[src/rtl/nonce_sequencer_pkg.sv]
// Shared definitions for the hash-search control path.
// Holds FSM state codes, default widths, the positions of the two
// hash bytes that are tested, and the bounty hit rule. The result
// comparator uses the same function, so the rule is defined only here.
package nonce_sequencer_pkg;

    localparam int DEF_NONCE_W = 32;
    localparam int DEF_H_W     = 24;

    typedef logic [1:0] state_t;
    localparam state_t ST_IDLE  = 2'd0;
    localparam state_t ST_ISSUE = 2'd1;
    localparam state_t ST_WAIT  = 2'd2;
    localparam state_t ST_CHECK = 2'd3;

    // Tested bytes, given as the distance of each byte's MSB below H_W:
    // the high byte is h[H_W-1 -: 8] and the low byte is h[H_W-9 -: 8].
    localparam int BYTE_W      = 8;
    localparam int HI_BYTE_OFS = 1;
    localparam int LO_BYTE_OFS = 9;

    // A hit needs both tested bytes strictly below the target, so a
    // target of 0 can never hit.
    function automatic logic bounty_hit(input logic [7:0] hi_byte,
                                        input logic [7:0] lo_byte,
                                        input logic [7:0] target);
        return (hi_byte < target) && (lo_byte < target);
    endfunction

endpackage

[src/rtl/nonce_range_counter.sv]
// Current-nonce register for the search sequencer.
// Ports:
//   clk, reset_L        clock, asynchronous active-low reset
//   load                capture start_val into cur and end_val as the last nonce
//   inc                 advance cur by one (wraps modulo 2^NONCE_W)
//   start_val, end_val  range bounds, sampled on load
//   cur                 nonce currently under test
//   at_end              cur equals the latched last nonce
module nonce_range_counter #(
    parameter int NONCE_W = 32
) (
    input  logic               clk,
    input  logic               reset_L,
    input  logic               load,
    input  logic               inc,
    input  logic [NONCE_W-1:0] start_val,
    input  logic [NONCE_W-1:0] end_val,
    output logic [NONCE_W-1:0] cur,
    output logic               at_end
);

    logic [NONCE_W-1:0] end_q;

    always_ff @(posedge clk or negedge reset_L) begin
        if (!reset_L) begin
            cur   <= '0;
            end_q <= '0;
        end else if (load) begin
            cur   <= start_val;
            end_q <= end_val;
        end else if (inc) begin
            cur <= cur + NONCE_W'(1);
        end
    end

    // Equality rather than a magnitude compare: wrapped ranges
    // (end below start) then terminate correctly.
    assign at_end = (cur == end_q);

endmodule

[src/rtl/nonce_sequencer.sv]
// Hash-search sequencer: walks a nonce range, issues one nonce at a time
// to the hash core, checks each result against a byte target, and stops
// on the first hit, range exhaustion, hash-core timeout or abort.
// Ports:
//   clk, reset_L                  clock, asynchronous active-low reset
//   start, abort                  begin a search (IDLE only) / terminate a search
//   nonce_start, nonce_end        inclusive range, latched on accepted start
//   target                        byte threshold, latched on accepted start
//   hash_start, hash_nonce        one-cycle issue to the core, nonce under test
//   hash_done, H                  core result strobe and hash value
//   busy, done                    not idle / end-of-search pulse (not on abort)
//   found, exhausted, timeout     sticky end cause
//   nonce_valido, bounty          nonce and hash of the last hit
//   attempts                      results checked this search, saturating
module nonce_sequencer
    import nonce_sequencer_pkg::*;
#(
    parameter int NONCE_W  = DEF_NONCE_W,
    parameter int H_W      = DEF_H_W,
    parameter int MAX_WAIT = 1024
) (
    input  logic               clk,
    input  logic               reset_L,
    input  logic               start,
    input  logic               abort,
    input  logic [NONCE_W-1:0] nonce_start,
    input  logic [NONCE_W-1:0] nonce_end,
    input  logic [7:0]         target,
    output logic               hash_start,
    output logic [NONCE_W-1:0] hash_nonce,
    input  logic               hash_done,
    input  logic [H_W-1:0]     H,
    output logic               busy,
    output logic               done,
    output logic               found,
    output logic               exhausted,
    output logic               timeout,
    output logic [NONCE_W-1:0] nonce_valido,
    output logic [H_W-1:0]     bounty,
    output logic [31:0]        attempts
);

    localparam int WC_W = $clog2(MAX_WAIT + 1);

    state_t             state;
    logic [WC_W-1:0]    wait_cnt;
    logic [H_W-1:0]     h_q;
    logic [7:0]         target_q;
    logic [NONCE_W-1:0] cur;
    logic               at_end;
    logic               accept;
    logic               hit;
    logic               cnt_inc;

    // abort wins over start, so a simultaneous pair leaves us idle.
    assign accept  = (state == ST_IDLE) && start && !abort;
    assign hit     = bounty_hit(h_q[H_W-HI_BYTE_OFS -: BYTE_W],
                                h_q[H_W-LO_BYTE_OFS -: BYTE_W], target_q);
    assign cnt_inc = (state == ST_CHECK) && !abort && !hit && !at_end;

    assign busy       = (state != ST_IDLE);
    // abort squashes an issue pulse in the same cycle.
    assign hash_start = (state == ST_ISSUE) && !abort;
    assign hash_nonce = cur;

    nonce_range_counter #(.NONCE_W(NONCE_W)) u_range (
        .clk       (clk),
        .reset_L   (reset_L),
        .load      (accept),
        .inc       (cnt_inc),
        .start_val (nonce_start),
        .end_val   (nonce_end),
        .cur       (cur),
        .at_end    (at_end)
    );

    always_ff @(posedge clk or negedge reset_L) begin
        if (!reset_L) begin
            state        <= ST_IDLE;
            wait_cnt     <= '0;
            h_q          <= '0;
            target_q     <= '0;
            done         <= 1'b0;
            found        <= 1'b0;
            exhausted    <= 1'b0;
            timeout      <= 1'b0;
            nonce_valido <= '0;
            bounty       <= '0;
            attempts     <= '0;
        end else begin
            done <= 1'b0;
            case (state)
                ST_IDLE: begin
                    if (accept) begin
                        target_q  <= target;
                        found     <= 1'b0;
                        exhausted <= 1'b0;
                        timeout   <= 1'b0;
                        attempts  <= '0;
                        state     <= ST_ISSUE;
                    end
                end
                ST_ISSUE: begin
                    if (abort) begin
                        state <= ST_IDLE;
                    end else begin
                        wait_cnt <= '0;
                        state    <= ST_WAIT;
                    end
                end
                ST_WAIT: begin
                    if (abort) begin
                        state <= ST_IDLE;
                    end else if (hash_done) begin
                        // Checked before the limit: a result arriving on the
                        // last allowed cycle is still accepted.
                        h_q   <= H;
                        state <= ST_CHECK;
                    end else if (wait_cnt == WC_W'(MAX_WAIT - 1)) begin
                        // This cycle is the MAX_WAIT-th without a result.
                        timeout <= 1'b1;
                        done    <= 1'b1;
                        state   <= ST_IDLE;
                    end else begin
                        wait_cnt <= wait_cnt + WC_W'(1);
                    end
                end
                ST_CHECK: begin
                    if (abort) begin
                        state <= ST_IDLE;
                    end else begin
                        if (attempts != '1) attempts <= attempts + 32'd1;
                        if (hit) begin
                            nonce_valido <= cur;
                            bounty       <= h_q;
                            found        <= 1'b1;
                            done         <= 1'b1;
                            state        <= ST_IDLE;
                        end else if (at_end) begin
                            exhausted <= 1'b1;
                            done      <= 1'b1;
                            state     <= ST_IDLE;
                        end else begin
                            state <= ST_ISSUE;
                        end
                    end
                end
                default: state <= ST_IDLE;
            endcase
        end
    end

endmodule

[config.mk]
export PLATFORM = asap7
export DESIGN_NAME = nonce_sequencer
export DESIGN_NICKNAME = d
export VERILOG_FILES = /design/src/rtl/nonce_sequencer_pkg.sv /design/src/rtl/nonce_range_counter.sv /design/src/rtl/nonce_sequencer.sv
export SDC_FILE = /design/constraint.sdc
export NUM_CORES = 1
export LEC_CHECK = 0
export ABC_CLOCK_PERIOD_IN_PS = 1360
export BUFFER_PORTS_ARGS = -buffer_cell BUFx4_ASAP7_75t_R
export CORE_MARGIN = 1
export CORE_UTILIZATION = 50
export CORNER = WC
export CTS_BUF_LIST = BUFx8_ASAP7_75t_R
export DETAILED_ROUTE_END_ITERATION = 16
export HOLD_SLACK_MARGIN = 10.0
export PLACE_DENSITY = 0.74
export SKIP_LAST_GASP = 1
export SLEW_MARGIN = 20
export SYNTH_ARGS = -nofsm -noshare
export SYNTH_HDL_FRONTEND = slang
export SYNTH_SLANG_ARGS = --single-unit
[constraint.sdc]
# times in ps, capacitances in fF
create_clock -name clk -period 1360 [get_ports clk]
set_clock_uncertainty 20 [all_clocks]
set_input_delay 68 -clock clk [delete_from_list [all_inputs] [get_ports clk]]
set_output_delay 68 -clock clk [all_outputs]
set_load 2 [all_outputs]
### After elaboration in Yosys (flattened, before gate mapping)

Index checks and enable logic that the tools add are counted.
W data, S select, Z words.

* mux-type cells: 39
* bitwise operators: 1
* reductions and logical operators: 25
* add/sub/neg operators: 3
* eq/ne operators: 18
* order comparisons: 2

Operator list (number)
* $mux W32: 5
* $add A32 B1 Y32 const B: 2
* $pmux W32 S2: 1
* $mux W11: 4
* $eq A32 B32 Y1: 1
* $ne A32 B32 Y1 const B: 1
* $pmux W11 S2: 1
* $ne A2 B2 Y1 const B: 10
* $mux W1: 18
* $lt A8 B8 Y1: 2
* $reduce_and A5 Y1: 3
* $add A11 B1 Y11 const B: 1
* $eq A11 B10 Y1 const B: 1
* $mux W2: 5
* $reduce_bool A2 Y1: 5
* $pmux W1 S2: 4
* $pmux W2 S4: 1
* $reduce_and A4 Y1: 2
* $logic_and A1 B1 Y1: 7
* $reduce_and A3 Y1: 2
* $eq A2 B2 Y1 const B: 2
* $ne A4 B4 Y1 const B: 1
* $reduce_and A2 Y1: 2
* $logic_not A1 Y1: 3
* other kinds (4): 4

* bits of input ports: 101
* logic and storage cells: 101
* output and inout bits: 126
* bits in registers: 201

### Longest topological paths before layout

* word-level depth: 7
* mapped depth: 10

### By module

From an unflattened synthesis, not the netlist that was laid out.

* cells, all modules: 1105
* area, all modules: 159.184 um^2

Modules (own cells, without submodules)
* nonce_sequencer: area each 103.591 um^2, sequential area each 51.934 um^2, times used 1, cells an instance 724
* nonce_range_counter: area each 55.594 um^2, sequential area each 24.261 um^2, times used 1, cells an instance 381

### Worst setup path before layout

Ideal clock, no wire load.

* path kind: reg-to-reg
* start point: reg attempts[0]
* end point: reg attempts[22]
* clock period less this slack: 620.7 ps
* cell stages (with the launch flop): 10
* slack: 739.3 ps
* setup time: 34.2 ps
* buffers on the path: 2
* data arrival time: 566.5 ps
* cell sequence: DFFASRHQNx1 OR5x1 OR4x1 BUFx6f OR3x2 OR3x2 OAI21x1 BUFx6f AO21x1 OA21x2

* word-level cells in the longest chain between the ends: 4

RTL lines
* start: declaration: line nonce_sequencer.sv:40 `output logic [31:0] attempts`
* start signal: assignment: line nonce_sequencer.sv:132 `if (attempts != '1) attempts <= attempts + 32'd1;`
* $add A32 B1 Y32: line nonce_sequencer.sv:132
* $mux W32: line nonce_sequencer.sv:132
* $mux W32: line nonce_sequencer.sv:129 `if (abort) begin`
* $pmux W32 S2: line nonce_sequencer.sv:92 `case (state)`

Parallel ways exist; a longest one is shown, timed or not. The select of a mux whose other input is x is not followed.
A chain may end at the register's enable or synchronous reset.

### Final worst setup path

* start point: reg attempts[0]
* end point: reg attempts[5]

The elaborated chain is that of the path after synthesis.

==> impl_metrics.csv <==
group,metric,value,unit
worst_setup_path,crit_end,"attempts[5]",
synth,syn_area,162.7,sq um
sta,rsz0062_at_grt,"no",
worst_setup_path,rrSetupSlack,606,ps
detailed_routing,vias_per_cell,6.822,
synth,yosys_warnings,1,
pwr,ir_drop,0.0009695,V
pwr,p_int,380.2,uW
pwr,seqPwrFrac,0.379,
detailed_routing,drt_iter0_markers,299,
cts,cts_num_sinks,201,
synth,syn_inst,1148,
cts,numCtsBuffers,26,
detailed_routing,dr_wl_m4,401,um
worst_setup_path,crit_type,"flop to flop",
worst_setup_path,r2r-start,"attempts[0]",
synth,synthTopCellsByArea,"DFFASRHQNx1 (47%), AO21x1 (5.8%), OA21x2 (4.6%)",
detailed_routing,drc,0,
sta,fin_crit,753.6,ps
placement,dp_worst_setup_slack,617.5,ps
final_layout,area_delta_synth_final,31.46,%
global_routing,grt_max_degree,104,
status,status,"complete, no violations",
placement,numPortBuffers,226,
final_layout,regArea,76.20,sq um
cts,clockRootBuffer,"BUFx8",
detailed_routing,ant_nets,0,
synth,avgSynthCellArea,0.1417,sq um
worst_setup_path,cp.arrival,819,ps
detailed_routing,drtPass1Iterations,4,
placement,placed_cell_area,193.6,sq um
cts,cts_max_level,1,
detailed_routing,num_vias,12648,
worst_setup_path,max_stage_delay,115,ps
synth,synth_cell_type_count,38,
final_layout,multi_input_area,73.42,sq um
worst_setup_path,cp_cell_sequence,"OR5x1 > OR4x1 > OR3x2 > OR3x2 > OAI21x1 > BUFx2 > AO21x1 > AO32x1",
pwr,switchingPower,186.2,uW
global_routing,grt_pass1_wl,6014,um
floorplan,die_h,20.04,um
global_routing,grt_usage,0.1137,
sta,max_freq,1.327,GHz
final_layout,fillCellCount,1634,
detailed_routing,wl_m3,1885,um
floorplan,fp.dieW,20.04,um
synth,synth_ff_type,"DFFASRHQNx1",
floorplan,core-area,320.4,sq um
sta,slew_headroom,0.2912,
worst_setup_path,cpMostUsedCell,"OR3x2",
sta,hold_violations,0,
worst_setup_path,worst-endpoint-required,1426,ps
floorplan,die_area,401.4,sq um
final_layout,final_util,0.6673,
pwr,finalPower,568.6,uW
placement,gp_congestion,0.5596,
sta,fin_ws,606.4,ps
final_layout,instances_no_fill,1854,
synth,synth_top_area_frac,0.4684,
job,maxCapViolCount,0,
placement,place_hpwl,2704,um
cts,cts_tree,"built",
worst_setup_path,cp_max_fo,14,
placement,place_inst,1642,
sta,hold_ws,11.96,ps
synth,synthMostInstantiatedCell,"DFFASRHQNx1",
hold_path,holdCritPathClass,"input port to flop",
pwr,p_sw_frac,0.3274,
worst_setup_path,crit_slowest_cell,"DFFASRHQNx1",
pwr,power_density,2659,mW/mm^2
detailed_routing,m2_length,1390,um
sta,slew_viol_final,0,
sta,worstMarginPinSlew,226.8,ps
floorplan,rows,66,
worst_setup_path,cp-end-kind,"flop",
cts,clk_latency,118,ps
sta,min_period_over_period,0.5541,
worst_setup_path,crit_start,"attempts[0]",
detailed_routing,wl,3842,um
worst_setup_path,start_kind,"flop",
global_routing,grt_pass1_vias,11688,
pwr,p_comb_frac,0.408,
final_layout,fin_nets,1805,
detailed_routing,routedWlPerCell,2.072,um
global_routing,grt-ovfl-total,0,
final_layout,drive_above_1_share,0.3763,
worst_setup_path,r2r_end,"attempts[5]",
final_layout,n_antenna_cell,0,
cts,clkTransAtPathRegs,22,ps
sta,tns,0,ps
floorplan,io_pins,227,
synth,synth_commonest_cells,"DFFASRHQNx1 (201), INVx1 (168), AO21x1 (107)",
synth,synthArstFlopShare,1.000,
final_layout,design_area,213.8,sq um
synth,ys_ff_latch,201,
pwr,p_clk_frac,0.213,
pwr,cellLeakagePower,2276,nW
worst_setup_path,r2r_cells,8,
synth,yosysTopAreaCell,"DFFASRHQNx1",
cts,cts_buffer_depth,3,
sta,finalSetupViolations,0,
floorplan,start_util,0.5076,
synth,ys_seq_area_frac,0.4684,
registers in the layout (all words and copies together), names as in the netlist:
signal,flops
state,2
nonce_valido,32
h_q,24
attempts,32
bounty,24
exhausted,1
u_range.end_q,32
done,1
found,1
timeout,1
wait_cnt,11
u_range.cur,32
target_q,8
power by group through the flow:
| stage | logic, mW | registers [mW] | clock network [mW] |
|---|---|---|---|
| floorplan | 0.169 | 0.208 | 0 |
| global placement | 0.222 | 0.216 | 0 |
| detailed placement | 0.224 | 0.217 | 0 |
| CTS | 0.231 | 0.215 | 0.122 |
| global route | 0.243 | 0.218 | 0.127 |
| finish | 0.232 | 0.215 | 0.121 |
final cells by class:
| class | count | area share |
|---|---|---|
| clock inverter | 9 | 0.001841 |
| multi-input combinational | 705 | 0.3434 |
| sequential | 201 | 0.3563 |
| clock buffer | 37 | 0.03027 |
| tap | 132 | 0.01800 |
| tie | 201 | 0.04112 |
| inverter | 168 | 0.03437 |
| timing repair buffer | 401 | 0.1747 |
worst max-delay path, delay by kind of cell (launching register included):
family                 cells  cell delay, ps
AND/OR/NAND/NOR            4             358
flip-flops                 1             115
buffers and inverters      1              95
AO/OA/AOI/OAI              3             128
per-layer routing:
layer,track usage,part of all wire
M2,0.2707,0.36
M3,0.2307,0.49
M4,0.02693,0.10
M5,0.02789,0.043
M6,0,0
M7,0,0
timing repair:
action	4_1_cts	5_1_grt
hold buffers	159	1
setup buffers	0	0
hold endpoints to repair	174	14
cells by family after synthesis:
group	share of synthesized area
simple gates	0.1998
compound gates	0.2013
buf+inv	0.07987
flops	0.4684
xor+xnor	0.05029
other cells	0.0002689
layout by cell type, fill, tap and decap left out, types with 38 or more instances in the layout:
cell and count:
BUFx4 225, DFFASRHQNx1 201, TIEHIx1 201, INVx1 177, BUFx2 163, AO21x1 107
NAND2x1 84, NOR2x1 84, OA21x2 73, BUFx8 39, OR3x1 38
worst min path at each step:
stage / start / to / slack (ps) / cells after the start
finish: nonce_start[19] / u_range.cur[19] / 12 / 4
CTS: nonce_start[19] / u_range.cur[19] / 10 / 4
global placement: h_q[2] / bounty[2] / 65 / 1
global route: nonce_start[1] / u_range.cur[1] / 11 / 3
floorplan: reset_L / attempts[0] / 20 / 0
detailed placement: timeout / timeout / 66 / 1
(Power assumes the default switching activity.)
